`config.mk`:
```
export PLATFORM = asap7
export DESIGN_NAME = capture_scheduler
export DESIGN_NICKNAME = d
export VERILOG_FILES = /design/src/rtl/scope_pkg.sv /design/src/rtl/vsync_edge_sync.sv /design/src/rtl/capture_scheduler.sv
export SDC_FILE = /design/constraint.sdc
export NUM_CORES = 1
export LEC_CHECK = 0
export BUFFER_PORTS_ARGS = -buffer_cell BUFx2_ASAP7_75t_R
export CAP_MARGIN = 20
export CORE_ASPECT_RATIO = 0.75
export CORE_MARGIN = 1
export CORE_UTILIZATION = 64
export CORNER = TC
export CTS_BUF_LIST = BUFx4_ASAP7_75t_R BUFx8_ASAP7_75t_R BUFx16f_ASAP7_75t_R
export CTS_CLUSTER_DIAMETER = 30
export DETAILED_ROUTE_END_ITERATION = 12
export GPL_ROUTABILITY_DRIVEN = 1
export PLACE_DENSITY = 0.88
export RECOVER_POWER = 50
export SETUP_SLACK_MARGIN = 2.0
export SLEW_MARGIN = 20
export SYNTH_ARGS = -nofsm -noshare
export SYNTH_HDL_FRONTEND = slang
export SYNTH_SLANG_ARGS = --single-unit
```
`constraint.sdc`:
```
# times in ps, capacitances in fF
create_clock -name CLOCK_50 -period 1237 [get_ports CLOCK_50]
set_input_delay 185.55 -clock CLOCK_50 [delete_from_list [all_inputs] [get_ports CLOCK_50]]
set_output_delay 185.55 -clock CLOCK_50 [all_outputs]
set_load 0.5 [all_outputs]
```
`src/rtl/scope_pkg.sv`:
```
// Shared types for the scope capture path: FSM states, channel-select encodings
// and the sample selector used by the capture scheduler.
package scope_pkg;

  localparam int SAMPLE_W = 8;

  typedef enum logic [1:0] {
    ST_IDLE,
    ST_ARMED,
    ST_CAPTURE,
    ST_DONE
  } state_e;

  localparam logic [1:0] CH_I     = 2'd0;
  localparam logic [1:0] CH_Q     = 2'd1;
  localparam logic [1:0] CH_MAG   = 2'd2;
  localparam logic [1:0] CH_I_ALT = 2'd3;

  // |I|+|Q| is formed at 10 bits so that |-128| = 128 survives before saturating to 127.
  function automatic logic signed [SAMPLE_W-1:0] select_sample(
    input logic [1:0]                 ch,
    input logic signed [SAMPLE_W-1:0] i_s,
    input logic signed [SAMPLE_W-1:0] q_s
  );
    logic [SAMPLE_W:0]   abs_i;
    logic [SAMPLE_W:0]   abs_q;
    logic [SAMPLE_W+1:0] mag;
    abs_i = i_s[SAMPLE_W-1] ? (~{1'b1, i_s}) + 9'd1 : {1'b0, i_s};
    abs_q = q_s[SAMPLE_W-1] ? (~{1'b1, q_s}) + 9'd1 : {1'b0, q_s};
    mag   = {1'b0, abs_i} + {1'b0, abs_q};
    case (ch)
      CH_Q:    return q_s;
      CH_MAG:  return (mag > 10'd127) ? 8'sd127 : $signed(mag[SAMPLE_W-1:0]);
      default: return i_s;
    endcase
  endfunction

endpackage

```
`src/rtl/vsync_edge_sync.sv`:
```
// Brings the asynchronous VGA vsync into the clk domain and emits a one-cycle
// pulse on its falling edge.
module vsync_edge_sync (
  input  logic clk,
  input  logic rst_n,
  input  logic vsync_i,
  output logic fall_o
);

  // Stages 0/1 are the synchroniser, stage 2 holds the previous synchronised value.
  logic [2:0] sync_q;

  always_ff @(posedge clk) begin
    if (!rst_n) begin
      sync_q <= 3'b111;
    end else begin
      sync_q <= {sync_q[1:0], vsync_i};
    end
  end

  assign fall_o = sync_q[2] & ~sync_q[1];

endmodule

```
`src/rtl/capture_scheduler.sv`:
```
// Decimates the IFFT I/Q stream, triggers on level/slope (or timeout), fills one
// bank of the ping-pong scope RAM and swaps banks on the next VGA frame edge.
module capture_scheduler
  import scope_pkg::*;
#(
  parameter  int DEPTH        = 64,
  parameter  int DECIM        = 31,
  parameter  int TRIG_TIMEOUT = 1024,
  localparam int AW           = (DEPTH > 1) ? $clog2(DEPTH) : 1
) (
  input  logic                       CLOCK_50,
  input  logic                       rst_n,
  input  logic                       run,
  input  logic                       single,
  input  logic [1:0]                 ch_sel,
  input  logic                       trig_en,
  input  logic signed [SAMPLE_W-1:0] trig_level,
  input  logic                       trig_slope,
  input  logic signed [SAMPLE_W-1:0] ifft_Iout,
  input  logic signed [SAMPLE_W-1:0] ifft_Qout,
  input  logic                       sample_valid,
  input  logic                       Vsyn,
  output logic                       wr_en,
  output logic                       wr_bank,
  output logic [AW-1:0]              wr_addr,
  output logic [SAMPLE_W-1:0]        wr_data,
  output logic                       rd_bank,
  output logic                       busy,
  output logic                       triggered,
  output logic                       frame_ready,
  output logic                       overrun
);

  localparam int DW = $clog2(DECIM + 1);
  localparam int TW = $clog2(TRIG_TIMEOUT + 1);

  state_e                      state_q, state_d;
  logic [DW-1:0]               decim_q, decim_d;
  logic [TW-1:0]               to_q, to_d;
  logic [AW-1:0]               cnt_q, cnt_d;
  logic signed [SAMPLE_W-1:0]  prev_q, prev_d;
  logic                        wr_en_q, wr_en_d;
  logic                        wr_bank_q, wr_bank_d;
  logic                        rd_bank_q, rd_bank_d;
  logic [AW-1:0]               wr_addr_q, wr_addr_d;
  logic signed [SAMPLE_W-1:0]  wr_data_q, wr_data_d;
  logic                        frame_ready_q, frame_ready_d;
  logic                        overrun_q, overrun_d;

  logic                        frame_edge;
  logic                        accept;
  logic                        trig;
  logic signed [SAMPLE_W-1:0]  sel;

  vsync_edge_sync u_vsync (
    .clk     (CLOCK_50),
    .rst_n   (rst_n),
    .vsync_i (Vsyn),
    .fall_o  (frame_edge)
  );

  assign sel    = select_sample(ch_sel, ifft_Iout, ifft_Qout);
  assign accept = sample_valid && (decim_q == '0) && (state_q != ST_IDLE);

  // NOTE: every signal written here gets a default first, so no path can leave it unassigned and infer a latch.
  always_comb begin
    state_d       = state_q;
    decim_d       = decim_q;
    to_d          = to_q;
    cnt_d         = cnt_q;
    prev_d        = prev_q;
    wr_en_d       = 1'b0;
    wr_bank_d     = wr_bank_q;
    rd_bank_d     = rd_bank_q;
    wr_addr_d     = wr_addr_q;
    wr_data_d     = wr_data_q;
    frame_ready_d = 1'b0;
    overrun_d     = overrun_q;
    trig          = 1'b0;

    if (state_q == ST_IDLE) begin
      decim_d = '0;
    end else if (sample_valid) begin
      decim_d = (decim_q == DW'(DECIM - 1)) ? '0 : decim_q + DW'(1);
    end

    case (state_q)
      ST_IDLE: begin
        if (single || run) begin
          state_d = ST_ARMED;
          to_d    = '0;
        end
      end
      ST_ARMED: begin
        if (accept) begin
          prev_d = sel;
          if (!trig_en || (to_q == TW'(TRIG_TIMEOUT - 1))) begin
            trig = 1'b1;
          end else if (!trig_slope) begin
            trig = (prev_q < trig_level) && (sel >= trig_level);
          end else begin
            trig = (prev_q > trig_level) && (sel <= trig_level);
          end
          to_d = to_q + TW'(1);
          if (trig) begin
            wr_en_d   = 1'b1;
            wr_addr_d = '0;
            wr_data_d = sel;
            cnt_d     = AW'(1);
            state_d   = (DEPTH == 1) ? ST_DONE : ST_CAPTURE;
          end
        end
      end
      ST_CAPTURE: begin
        if (accept) begin
          wr_en_d   = 1'b1;
          wr_addr_d = cnt_q;
          wr_data_d = sel;
          cnt_d     = cnt_q + AW'(1);
          if (cnt_q == AW'(DEPTH - 1)) begin
            state_d = ST_DONE;
          end
        end
      end
      ST_DONE: begin
        if (frame_edge) begin
          rd_bank_d     = wr_bank_q;
          wr_bank_d     = ~wr_bank_q;
          frame_ready_d = 1'b1;
          wr_addr_d     = '0;
          to_d          = '0;
          state_d       = run ? ST_ARMED : ST_IDLE;
        end
      end
      default: state_d = ST_IDLE;
    endcase

    // A frame edge outside DONE means the display re-shows a stale bank.
    if (frame_edge && (state_q != ST_DONE) && run) begin
      overrun_d = 1'b1;
    end
    if (single) begin
      overrun_d = 1'b0;
    end
  end

  // NOTE: sequential state uses non-blocking assignments so every register samples pre-edge values.
  always_ff @(posedge CLOCK_50) begin
    if (!rst_n) begin
      state_q       <= ST_IDLE;
      decim_q       <= '0;
      to_q          <= '0;
      cnt_q         <= '0;
      prev_q        <= '0;
      wr_en_q       <= 1'b0;
      wr_bank_q     <= 1'b0;
      rd_bank_q     <= 1'b1;
      wr_addr_q     <= '0;
      wr_data_q     <= '0;
      frame_ready_q <= 1'b0;
      overrun_q     <= 1'b0;
    end else begin
      state_q       <= state_d;
      decim_q       <= decim_d;
      to_q          <= to_d;
      cnt_q         <= cnt_d;
      prev_q        <= prev_d;
      wr_en_q       <= wr_en_d;
      wr_bank_q     <= wr_bank_d;
      rd_bank_q     <= rd_bank_d;
      wr_addr_q     <= wr_addr_d;
      wr_data_q     <= wr_data_d;
      frame_ready_q <= frame_ready_d;
      overrun_q     <= overrun_d;
    end
  end

  assign wr_en       = wr_en_q;
  assign wr_bank     = wr_bank_q;
  assign wr_addr     = wr_addr_q;
  assign wr_data     = wr_data_q;
  assign rd_bank     = rd_bank_q;
  assign frame_ready = frame_ready_q;
  assign overrun     = overrun_q;
  assign busy        = (state_q != ST_IDLE);
  assign triggered   = (state_q == ST_CAPTURE) || (state_q == ST_DONE);

endmodule

```
# Yosys cells after proc, flatten, opt, wreduce, memory -nomap -nowiden
# Index checks and enable logic that the tools add are counted.
[classes] bitwise=6 n_mux=39 n_reduce_logical=25 n_lt_le_gt_ge=5 n_addsub=6 n_eq_ne=15
[ops] operator="6-bit two-way mux" n=7
[ops] operator="11-bit two-way mux" n=3
[ops] operator="11-bit one-hot mux with 3 select lines" n=1
[ops] operator="8-bit two-way mux" n=4
[ops] operator="8-bit one-hot mux with 2 select lines" n=2
[ops] operator="9-bit by 1-bit adder with 9-bit output, second input constant" n=2
[ops] operator="9-bit two-way mux" n=2
[ops] operator="9-bit inverter" n=2
[ops] operator="6-bit one-hot mux with 3 select lines" n=1
[ops] operator="2-bit two-way mux" n=6
[ops] operator="2-bit != test, second input constant" n=6
[ops] operator="6-bit one-hot mux with 2 select lines" n=1
[ops] operator="11-bit by 1-bit adder with 11-bit output, second input constant" n=1
[ops] operator="11-bit by 10-bit == test with 1-bit output, second input constant" n=1
[ops] operator="9-bit by 9-bit adder with 10-bit output" n=1
[ops] operator="10-bit by 7-bit greater-than comparator with 1-bit output, second input constant" n=1
[ops] operator="1-bit two-way mux" n=9
[ops] operator="8-bit greater-or-equal comparator" n=1
[ops] operator="8-bit greater-than comparator" n=1
[ops] operator="8-bit <= comparator" n=1
[ops] operator="8-bit < comparator" n=1
[ops] operator="2-bit one-hot mux with 4 select lines" n=1
[ops] operator="4-bit AND reduction" n=2
[ops] operator="6-bit by 1-bit adder with 6-bit output, second input constant" n=1
[ops] operator="21 further kinds" n=38
[totals] out_inout_bits=21 inputBits=34 register_bits=54 elab_cells=109

# Depth between registers and ports, before layout
# Gate-level depths: netlist of run 1.
[logic_depth] word_depth=16 depth_mapped=22 ltp_nobuf=20

# Cells and area by module
# A second synthesis of run 1 with hierarchy kept.
[hier_totals] hier_cells=504 area_unflattened_um2=60.857
[by_module_without_submodules] mod="capture_scheduler" n_inst=1 seq_area_each_um2=14.872 cells_each=495 area_each_um2=59.311
[by_module_without_submodules] mod="vsync_edge_sync" n_inst=1 seq_area_each_um2=0.875 cells_each=9 area_each_um2=1.545

# Least setup slack after synthesis of run 1
# OpenSTA, ideal clock, no wires.
[synth_timing] kind="input -> register" start="in ifft_Qout[0]" end="reg wr_data_q[2], in the netlist wr_data[2]" path_buffers=2 arrival_time_ps=754.2 required_time_ps=1216.9 setup_time_ps=20.1 stages=22 path_slack_ps=462.7 path_cell_list="BUFx3 NAND2x1 XNOR2x2 FAx1 INVx1 FAx1 INVx1 MAJx2 MAJx2 INVx2 FAx1 OR3x1 OA21x2 AO21x1 XNOR2x2 OA211x2 AO211x2 AO21x1 AO22x2 BUFx3 NAND2x1 OA211x2"
[synth_between] elab_chain_len=15 elab_cells_between_ends=21 cone_classes="add/sub (2); order compare (3); eq/ne (1); mux (11); bitwise (1); reduce/logical (3)"
[synth_rtl] element="start, declared" line="capture_scheduler.sv:20" rtl="input logic signed [SAMPLE_W-1:0] ifft_Qout,"
[synth_rtl] element="9-bit inverter" line="scope_pkg.sv:29" rtl="abs_q = q_s[SAMPLE_W-1] ? (~{1'b1, q_s}) + 9'd1 : {1'b0, q_s};"
[synth_rtl] element="9-bit by 1-bit adder with 9-bit output" line="scope_pkg.sv:29"
[synth_rtl] element="9-bit two-way mux" line="scope_pkg.sv:29"
[synth_rtl] element="9-bit by 9-bit adder with 10-bit output" line="scope_pkg.sv:30" rtl="mag = {1'b0, abs_i} + {1'b0, abs_q};"
[synth_rtl] element="10-bit by 7-bit greater-than comparator with 1-bit output" line="scope_pkg.sv:33" rtl="CH_MAG: return (mag > 10'd127) ? 8'sd127 : $signed(mag[SAMPLE_W-1:0]);"
[synth_rtl] element="8-bit two-way mux" line="scope_pkg.sv:33"
[synth_rtl] element="8-bit one-hot mux with 2 select lines *" line="scope_pkg.sv:31" rtl="case (ch)"
[synth_rtl] element="8-bit greater-or-equal comparator or 8-bit <= comparator (tied branches)" line="capture_scheduler.sv:100, capture_scheduler.sv:102"
[synth_rtl] element="1-bit logical AND, on equally long branches" line="capture_scheduler.sv:100, capture_scheduler.sv:102"
[synth_rtl] element="1-bit two-way mux" line="capture_scheduler.sv:99" rtl="end else if (!trig_slope) begin"
[synth_rtl] element="1-bit two-way mux" line="capture_scheduler.sv:97" rtl="if (!trig_en || (to_q == TW'(TRIG_TIMEOUT - 1))) begin"
[synth_rtl] element="1-bit two-way mux" line="capture_scheduler.sv:95" rtl="if (accept) begin"
[synth_rtl] element="1-bit two-way mux" line="capture_scheduler.sv:87" rtl="case (state_q)"
[synth_rtl] element="2-bit != test (no line)"
[synth_rtl] element="4-bit AND reduction (no line)"
[synth_rtl] element="end signal, assigned" line="capture_scheduler.sv:172" rtl="wr_data_q <= wr_data_d;"
[synth_rtl] element="end, declared" line="capture_scheduler.sv:46" rtl="logic signed [SAMPLE_W-1:0] wr_data_q, wr_data_d;"
# Every way passes the cells marked *; elsewhere a longest branch is shown, timed or not. The select of a mux whose other input is x is not followed.
# A chain may end at the register's enable or synchronous reset.

# Worst setup path in the final report of run 1
[layout_timing] start="in ifft_Qout[7]" end="reg wr_data_q[4], in the netlist wr_data[4]"
# Same word-level chain as after synthesis.

==> results of run 1 <==
-- placed cells by master (no fill, tap or decap), drive strengths merged, types with 21 or more instances in the layout --
master and n:
OA211 25, OA21 34, AO21 26, AND2 28, AND3 21, DFFHQN 54
INV 65, NAND2 42, BUF 60, XNOR2 26
-- power by group --
part / internal, µW / switching [µW]
Combinational: 38.9 / 41.3
Clock: 11.1 / 17.5
Sequential: 60.7 / 4.96
Total: 111 / 63.8
-- cells by family after synthesis --
logic type | synth area share (%)
fa+ha+maj | 3.81
flops | 27.5
compound gates | 26.8
buf+inv | 7.25
xor+xnor | 9.84
simple gates | 24.8
-- how the worst max path moves through the flow --
stage | startpoint | endpoint | cells past startpoint
4_1_cts | ifft_Qout[7] | wr_data[4]$_SDFFE_PN0P_ | 21
2_1_floorplan | ifft_Qout[0] | wr_data[2]$_SDFFE_PN0P_ | 22
5_1_grt | ifft_Iout[7] | wr_data[4]$_SDFFE_PN0P_ | 21
6_report | ifft_Qout[7] | wr_data[4]$_SDFFE_PN0P_ | 21
3_3_place_gp | ifft_Qout[7] | wr_addr[3]$_SDFFE_PN0P_ | 21
3_5_place_dp | ifft_Qout[7] | wr_addr[3]$_SDFFE_PN0P_ | 21
-- worst reg2reg max path, stage delays in order, from the launching register on --
cell and delay, ps:
DFFHQNx1 66, AND2x2 30, MAJx2 28, MAJx2 27, OA21x2 17, OA21x2 24, MAJx2 28, MAJx2 31
AND3x1 21, AO221x1 31, AO21x1 30, AO22x2 47, OA211x2 49, AOI211x1 15
-- metal layers --
| layer | routed length, µm | GRT usage [%] | vias up | part of all wire [%] |
|---|---|---|---|---|
| M1 | - | - | 1715 | - |
| M2 | 439 | 25.5 | 2281 | 40 |
| M3 | 497 | 19.4 | 279 | 46 |
| M4 | 134 | 3.73 | 38 | 12 |
| M5 | 21 | 1.40 | 0 | 1.9 |
| M6 | 0 | 0 | 0 | 0 |
| M7 | 0 | 0 | - | 0 |
-- layout make-up --
cell class                      instances  area (µm²)
Clock buffer                            6       0.685
Clock inverter                          2       0.204
Fill cell                             442        25.4
Inverter                               63        2.78
Multi-Input combinational cell        339        37.4
Sequential cell                        54        15.7
Tap cell                               60        1.75
Timing Repair Buffer                   54        3.94
-- registers in the layout, summed over array words and instances (netlist names) --
signal          flops
overrun             1
cnt_q               6
wr_en               1
to_q               11
rd_bank             1
wr_addr             6
frame_ready         1
wr_data             8
state_q             2
u_vsync.sync_q      3
wr_bank             1
decim_q             5
prev_q              8
-- metrics by stage --
stage	power (µW)	hold slack [ps]	setup WS, ps	cell area, µm²	instances
finish	175	45.4	482	62.5	578
global route	180	48.2	466	62.5	578
CTS	174	46.1	486	62.5	578
detailed placement	148	47.0	421	61.7	570
global placement	146	46.5	438	61.7	570
floorplan	137	45.7	463	57.3	472
==> results.toml, run 1 <==
[status]
outcome = "complete, no violations"

[worst_setup_path]
reg2reg_to = "wr_data[4]$_SDFFE_PN0P_"
r2r_cells = 13
rrSetupSlack_ps = 781
crit_path_frequent_cell = "FAx1"
required_ps = 1283
critPathCaptureType = "flip-flop"
cpPeakStageDelay_ps = 48
cp-start-kind = "primary input"
worstPathMaxFanout = 14
r2r_start = "prev_q[0]$_SDFFE_PN0P_"
critPathArrivalTime_ps = 801
crit_chain = "BUFx2 -> NAND2x1 -> XNOR2x2 -> FAx1 -> INVx1 -> FAx1 -> INVx1 -> MAJx2 -> MAJx2 -> INVx2 -> FAx1 -> OR3x1 -> OA21x2 -> AO21x1 -> XNOR2x2 -> OA211x2 -> AO211x2 -> AO21x1 -> AO22x2 -> OA211x2 -> AOI211x1"
critical_path_class = "primary input to flip-flop"
path_buf_inv = 4
crit_family = "compound AO/OA/AOI/OAI gates"
cpMaxStageDelayCell = "OA211x2"

[global_routing]
grt_pass1_vias = 3990
globalRouteOverflowTotal = 0
grt_usage_pct = 10.3
grt_pass1_wl_mm = 1.79
grt_max_degree = 50

[min_path]
worstHoldEndpoint = "u_vsync.sync_q[1]$_SDFF_PN1_"
min_path_cells = 1
min_path_type = "flip-flop to flip-flop"
hold_path_startpoint = "u_vsync.sync_q[0]$_SDFF_PN1_"

[yosys]
yosys_warnings = 1
synth_top_flop_cell = "DFFHQNx1"
synth_common_cells = "61 x INVx1, 54 x DFFHQNx1, 42 x NAND2x1"
yosysMostFrequentCell = "INVx1"
synth.area.top_cells = "DFFHQNx1 27%, XNOR2x2 6.7%, NAND2x1 6.4%"
synth_seq_cells = 54
syn-num-nets = 509
yosysTopAreaCellShare_pct = 27.5
syn-mean-instance-area_um2 = 0.121
yosysUniqueCellTypes = 40
synth_cells = 472
syn-cell-area_um2 = 57.3
synth-async-reset-ratio_pct = 0
yosysSeqAreaShare_pct = 27.5
post-synth-top-area-cell = "DFFHQNx1"

[route]
wl_per_cell_um = 1.89
viasPerCell = 7.46
first_pass_iters = 4
vias = 4313
wl_mm = 1.09
drt_iter0_drc = 124
drcViolationCount = 0
ant_nets = 0

[cells_and_area]
areaGrowthSynthToFinish_pct = 9.08
fin_nets = 554
num_antenna_cells = 0
layout-drive-gt1-share_pct = 42.7
postLayoutCoreUtil_pct = 71.1

[sta]
worst_pin_slew_ps = 156
clock_skew_ps = 4.21
slew_headroom_pct = 51.3
drv_slew = 0
fmax_mhz = 1320
final.setup.tns_ps = 0
hold_viol = 0
rsz0062_at_grt = "false"
period_needed_ps = 755
period_share_pct = 61.0
setup_viol = 0

[clocking]
post-cts-setup-buffers = 0
post_cts_resized = 0
clk_path_buf_depth = 2
cts_buffers = 5
path_clk_slew_ps = 31
cts.htree.levels = 2
cts-root-buf = "BUFx4"
ctsHoldBuffers = 0
cts_tree = "done"
clk_latency_ps = 61
cts.sinks = 54

[die]
start_util_pct = 65.2
ios = 55
die_area_um2 = 132
chipHeight_um = 10.2
core_um2 = 87.9
die_w_um = 12.9
num_rows = 30

[place]
place_congestion = 0.606
dpl.hpwl_um = 873
io_buffers = 54

[power]
p_leak_uw = 0.0542
p_per_area_nw_per_um2 = 2790
peakVddDrop_v = 0.00209

[flow_run]
drv_cap = 0
No activity file was read; power rests on OpenSTA's default activity.
==> run 2: changes to the inputs <==
--- a/config.mk
+++ b/config.mk
@@ -9,13 +9,13 @@
 export CAP_MARGIN = 20
 export CORE_ASPECT_RATIO = 0.75
 export CORE_MARGIN = 1
-export CORE_UTILIZATION = 64
+export CORE_UTILIZATION = 59
 export CORNER = TC
 export CTS_BUF_LIST = BUFx4_ASAP7_75t_R BUFx8_ASAP7_75t_R BUFx16f_ASAP7_75t_R
 export CTS_CLUSTER_DIAMETER = 30
 export DETAILED_ROUTE_END_ITERATION = 12
 export GPL_ROUTABILITY_DRIVEN = 1
-export PLACE_DENSITY = 0.88
+export PLACE_DENSITY = 0.82
 export RECOVER_POWER = 50
 export SETUP_SLACK_MARGIN = 2.0
 export SLEW_MARGIN = 20
==> constraint.sdc (replaced) <==
# times in ps, capacitances in fF
create_clock -name CLOCK_50 -period 760 [get_ports CLOCK_50]
set_input_delay 114 -clock CLOCK_50 [delete_from_list [all_inputs] [get_ports CLOCK_50]]
set_output_delay 114 -clock CLOCK_50 [all_outputs]
set_load 0.5 [all_outputs]
==> run 2 against run 1 <==
Final cell count rose by 0.52%. Critical path depth stayed put. Worst setup slack worse by 400 ps. Worst hold slack improved by 0.67 ps. Combinational power grew 63%. Global-route usage down 0.63 points. Power is 60% higher. Register-to-register slack worse by 480 ps. Critical endpoint unchanged. Largest cell class unchanged. Largest power group unchanged.
==> results.toml, run 2 (same netlist as run 1, synthesis figures left out) <==
[status]
outcome = "complete, no violations"

[clocking]
post_cts_resized = 0
path_clk_slew_ps = 26
ctsHoldBuffers = 0
clk_latency_ps = 59
cts_tree = "done"
cts-root-buf = "BUFx4"
cts_buffers = 5
cts.htree.levels = 2
cts.sinks = 54
clk_path_buf_depth = 2
post-cts-setup-buffers = 0

[sta]
drv_slew = 0
worst_pin_slew_ps = 173
period_share_pct = 89.8
slew_headroom_pct = 46.0
rsz0062_at_grt = "false"
hold_viol = 0
final.setup.tns_ps = 0
clock_skew_ps = 4.00
fmax_mhz = 1460
period_needed_ps = 683
setup_viol = 0

[place]
dpl.hpwl_um = 876
placed_cells = 574
place_congestion = 0.609
io_buffers = 54
postPlaceCellArea_um2 = 61.9

[route]
drt_iter0_drc = 69
ant_nets = 0
drcViolationCount = 0
wl_per_cell_um = 1.90
viasPerCell = 7.54
vias = 4379
first_pass_iters = 4
wl_mm = 1.10

[cells_and_area]
postLayoutCoreUtil_pct = 66.0
num_antenna_cells = 0
areaGrowthSynthToFinish_pct = 9.18
layout-drive-gt1-share_pct = 42.8
stdcell_count = 581
fin_nets = 556
final_common_cell = "INVx1"
largest_register_ffs = 11
layout_common_cells = "61 x INVx1, 54 x DFFHQNx1, 54 x BUFx2"
regMostFlops = "to_q"
final_area_um2 = 62.6

[power]
p_leak_uw = 0.0542
power.total_uw = 279
p_per_area_nw_per_um2 = 4460
peakVddDrop_v = 0.00134

[min_path]
min_path_cells = 1
min_path_type = "flip-flop to flip-flop"
hold_path_startpoint = "u_vsync.sync_q[0]$_SDFF_PN1_"
worstHoldEndpoint = "u_vsync.sync_q[1]$_SDFF_PN1_"

[die]
core_um2 = 94.9
die_area_um2 = 141
start_util_pct = 60.4
ios = 55
num_rows = 31
die_w_um = 13.4
chipHeight_um = 10.5

[worst_setup_path]
path_buf_inv = 4
worstPathMaxFanout = 14
rrSetupSlack_ps = 305
r2r_start = "prev_q[0]$_SDFFE_PN0P_"
cp-start-kind = "primary input"
r2r_cells = 13
crit_chain = "BUFx2 -> NAND2x1 -> XNOR2x2 -> FAx1 -> INVx1 -> FAx1 -> INVx1 -> MAJx2 -> MAJx2 -> INVx2 -> FAx1 -> OR3x1 -> OA21x2 -> AO21x1 -> XNOR2x2 -> OA211x2 -> AO211x2 -> AO21x1 -> AO22x2 -> OA211x2 -> AOI211x1"
critical_path_class = "primary input to flip-flop"
cpPeakStageDelay_ps = 48
required_ps = 803
crit_path_frequent_cell = "FAx1"
reg2reg_to = "wr_data[4]$_SDFFE_PN0P_"
crit_family = "compound AO/OA/AOI/OAI gates"
critPathCaptureType = "flip-flop"
critPathArrivalTime_ps = 726
cpMaxStageDelayCell = "OA211x2"

[flow_run]
drv_cap = 0

[global_routing]
globalRouteOverflowTotal = 0
grt_max_degree = 50
grt_usage_pct = 9.67
grt_pass1_wl_mm = 1.80
grt_pass1_vias = 4014
-- run 2: cell count changes in the layout (fill, tap and decap cells not counted), sizes merged --
cell,previous run,this run
BUF,60,63
INV,65,63
-- run 2: worst max path at each step --
stage | depth (start not counted) | end | start | slack [ps]
floorplan | 22 | wr_data[2]$_SDFFE_PN0P_ | ifft_Qout[0] | 57
global placement | 21 | wr_addr[3]$_SDFFE_PN0P_ | ifft_Qout[0] | 33
detailed placement | 21 | wr_addr[3]$_SDFFE_PN0P_ | ifft_Qout[0] | 15
CTS | 21 | wr_data[4]$_SDFFE_PN0P_ | ifft_Qout[0] | 80
global route | 21 | wr_addr[3]$_SDFFE_PN0P_ | ifft_Qout[0] | 61
finish | 21 | wr_data[4]$_SDFFE_PN0P_ | ifft_Qout[0] | 77
-- run 2: metrics by stage --
step / hold slack (ps) / setup slack, ps
floorplan: 45.7 / 57.2
global placement: 46.0 / 32.9
global route: 47.5 / 60.7
detailed placement: 46.7 / 15.4
finish: 46.0 / 77.4
CTS: 46.2 / 79.8
-- run 2: worst reg2reg max path: stages (launching register included) --
cell and delay, ps:
DFFHQNx1 65, AND2x2 30, MAJx2 28, MAJx2 27
OA21x2 17, OA21x2 24, MAJx2 28, MAJx2 30
AND3x1 21, AO221x1 31, AO21x1 30, AO22x2 47
OA211x2 49, AOI211x1 15
-- run 2: area by class of cell --
cell class / count / area [µm²]
clock buffer: 7 / 0.714
fill: 524 / 32.3
inverter: 63 / 2.78
multi-input combinational: 339 / 37.4
sequential: 54 / 15.7
tap: 62 / 1.81
timing repair buffer: 56 / 4.11
-- run 2: power breakdown --
group / total (µW) / switching [µW] / internal (µW)
registers: 107 / 8.01 / 98.9
clock network: 41.2 / 24.5 / 16.7
logic: 131 / 67.4 / 63.5
total: 279 / 99.9 / 179
-- run 2: layer usage --
metal	vias to the layer above	wire [µm]	share of wire, %	global-route usage (%)
M7	-	0	0	0
M6	0	0	0	0
M3	276	488	44	17.5
M2	2335	460	42	25.0
M1	1718	-	-	-
M5	0	33	3.0	2.17
M4	50	122	11	2.49
==> run 3: changes to the inputs <==
--- a/config.mk
+++ b/config.mk
@@ -9,15 +9,16 @@
 export CAP_MARGIN = 20
 export CORE_ASPECT_RATIO = 0.75
 export CORE_MARGIN = 1
-export CORE_UTILIZATION = 59
+export CORE_UTILIZATION = 60
 export CORNER = TC
-export CTS_BUF_LIST = BUFx4_ASAP7_75t_R BUFx8_ASAP7_75t_R BUFx16f_ASAP7_75t_R
+export CTS_BUF_LIST = BUFx8_ASAP7_75t_R
 export CTS_CLUSTER_DIAMETER = 30
 export DETAILED_ROUTE_END_ITERATION = 12
 export GPL_ROUTABILITY_DRIVEN = 1
-export PLACE_DENSITY = 0.82
+export PLACE_DENSITY = 0.83
 export RECOVER_POWER = 50
 export SETUP_SLACK_MARGIN = 2.0
+export SKIP_CTS_REPAIR_TIMING = 1
 export SLEW_MARGIN = 20
 export SYNTH_ARGS = -nofsm -noshare
 export SYNTH_HDL_FRONTEND = slang
==> run 3 against run 2 <==
Power increased by 5.4%. Count of clock-buffer cells in the layout decreased by 1. Routed wire length decreased by 0.45%. Combinational power barely moved. Largest power group unchanged. Clock skew increased by 0.18 ps. Critical path depth is the same. Sequential power is essentially flat. Largest cell class unchanged. Sequential share of layout area shrank 0.20 points.
==> results.toml, run 3 (same netlist as run 1, synthesis figures left out) <==
[status]
outcome = "complete, no violations"

[min_path]
min_path_type = "flip-flop to flip-flop"

[clocking]
path_clk_slew_ps = 19
cts.htree.levels = 2
clk_latency_ps = 52
clk_path_buf_depth = 2
cts_tree = "done"
cts_buffers = 5
cts-root-buf = "BUFx8"
cts.sinks = 54

[global_routing]
globalRouteOverflowTotal = 0
grt_pass1_wl_mm = 1.82
grt_usage_pct = 9.75
grt_max_degree = 50
grt_pass1_vias = 4007

[sta]
clock_skew_ps = 4.18
fin_hold_ws_ps = 46.1
setup_viol = 0
slew_headroom_pct = 48.0
fmax_mhz = 1450
final.setup.tns_ps = 0
hold_viol = 0
rsz0062_at_grt = "false"
period_share_pct = 90.8
drv_slew = 0
period_needed_ps = 690
worst_pin_slew_ps = 166

[worst_setup_path]
cp-start-kind = "primary input"
critPathCaptureType = "flip-flop"
critical_path_class = "primary input to flip-flop"
critPathArrivalTime_ps = 724
worstPathMaxFanout = 14
required_ps = 793

[cells_and_area]
num_antenna_cells = 0
layout-drive-gt1-share_pct = 42.7
areaGrowthSynthToFinish_pct = 10.0
fill_cells = 495
final_common_cell = "INVx1"
regArea_um2 = 15.7
multi_input_area_um2 = 37.4
regMostFlops = "to_q"
largest_register_ffs = 11
fin_nets = 556
layout_common_cells = "62 x INVx1, 54 x DFFHQNx1, 54 x BUFx2"

[power]
swShare_pct = 35.1
p_per_area_nw_per_um2 = 4660
internal_power_uw = 191
p_leak_uw = 0.0550
combPwrFrac_pct = 44.3
peakVddDrop_v = 0.00371
clockPowerShare_pct = 19.2
seqPwrFrac_pct = 36.5
switchingPower_uw = 103

[route]
vias = 4407
ant_nets = 0
wl_per_cell_um = 1.89
wl_m3_um = 499
wl_mm = 1.10
drt_iter0_drc = 96
drcViolationCount = 0
viasPerCell = 7.57
dr_wl_m4_um = 120
first_pass_iters = 4
drt-m2-wl_um = 444

[place]
io_buffers = 54
place_congestion = 0.584
dpl.hpwl_um = 847

[die]
core_um2 = 94.0
die_area_um2 = 139
chipHeight_um = 10.5
num_rows = 31
ios = 55
die_w_um = 13.3
start_util_pct = 61.0

[flow_run]
drv_cap = 0
==> run 3: through the flow <==
stage	power [µW]	utilization [%]	area, µm²	worst slack, ps	cells
6_report	294	67.1	63.1	69.6	582
5_1_grt	303	67.1	63.1	47.7	582
4_1_cts	294	67.1	63.1	73.6	582
3_5_place_dp	240	65.8	61.9	17.7	574
3_3_place_gp	239	65.8	61.9	35.6	574
2_1_floorplan	222	-	57.3	57.2	472
==> run 3: power by group through the flow <==
stage / clock [µW] / sequential, µW / combinational [µW]
finish: 56.5 / 107 / 130
global route: 59.2 / 108 / 136
CTS: 57.1 / 107 / 130
detailed placement: 0 / 111 / 129
global placement: 0 / 111 / 128
floorplan: 0 / 108 / 114
==> run 3: layout make-up <==
| class | instances | share of cell area (%) |
|---|---|---|
| Clock buffer | 6 | 1.66 |
| Clock inverter | 2 | 0.254 |
| Inverter | 63 | 4.41 |
| Multi-Input combinational cell | 339 | 59.3 |
| Sequential cell | 54 | 25.0 |
| Tap cell | 62 | 2.87 |
| Timing Repair Buffer | 56 | 6.52 |
==> run 3: metal layers <==
| layer | share of wire, % | global-route usage (%) | up-vias |
|---|---|---|---|
| M3 | 45 | 17.6 | 287 |
| M6 | 0 | 0 | 0 |
| M4 | 11 | 2.56 | 44 |
| M1 | - | - | 1718 |
| M2 | 40 | 24.6 | 2358 |
| M5 | 3.1 | 2.91 | 0 |
| M7 | 0 | 0 | - |
==> run 3: path summary, 6_finish.rpt <==
| path | end | slack (ps) | startpoint | depth (start not counted) |
|---|---|---|---|---|
| max | wr_data[4]$_SDFFE_PN0P_ | 70 | ifft_Qout[0] | 21 |
| min reg2reg | u_vsync.sync_q[1]$_SDFF_PN1_ | 46 | u_vsync.sync_q[0]$_SDFF_PN1_ | 1 |
| min | u_vsync.sync_q[1]$_SDFF_PN1_ | 46 | u_vsync.sync_q[0]$_SDFF_PN1_ | 1 |
| max reg2reg | wr_data[4]$_SDFFE_PN0P_ | 301 | prev_q[0]$_SDFFE_PN0P_ | 13 |
==> run 3: worst max-delay path, cell delays in order <==
cell and delay [ps]:
BUFx2 25, NAND2x1 19, XNOR2x2 41, FAx1 24
INVx1 20, FAx1 24, INVx1 18, MAJx2 31
MAJx2 32, INVx2 13, FAx1 40, OR3x1 32
OA21x2 24, AO21x1 32, XNOR2x2 34, OA211x2 37
AO211x2 24, AO21x1 28, AO22x2 48, OA211x2 48
AOI211x1 14
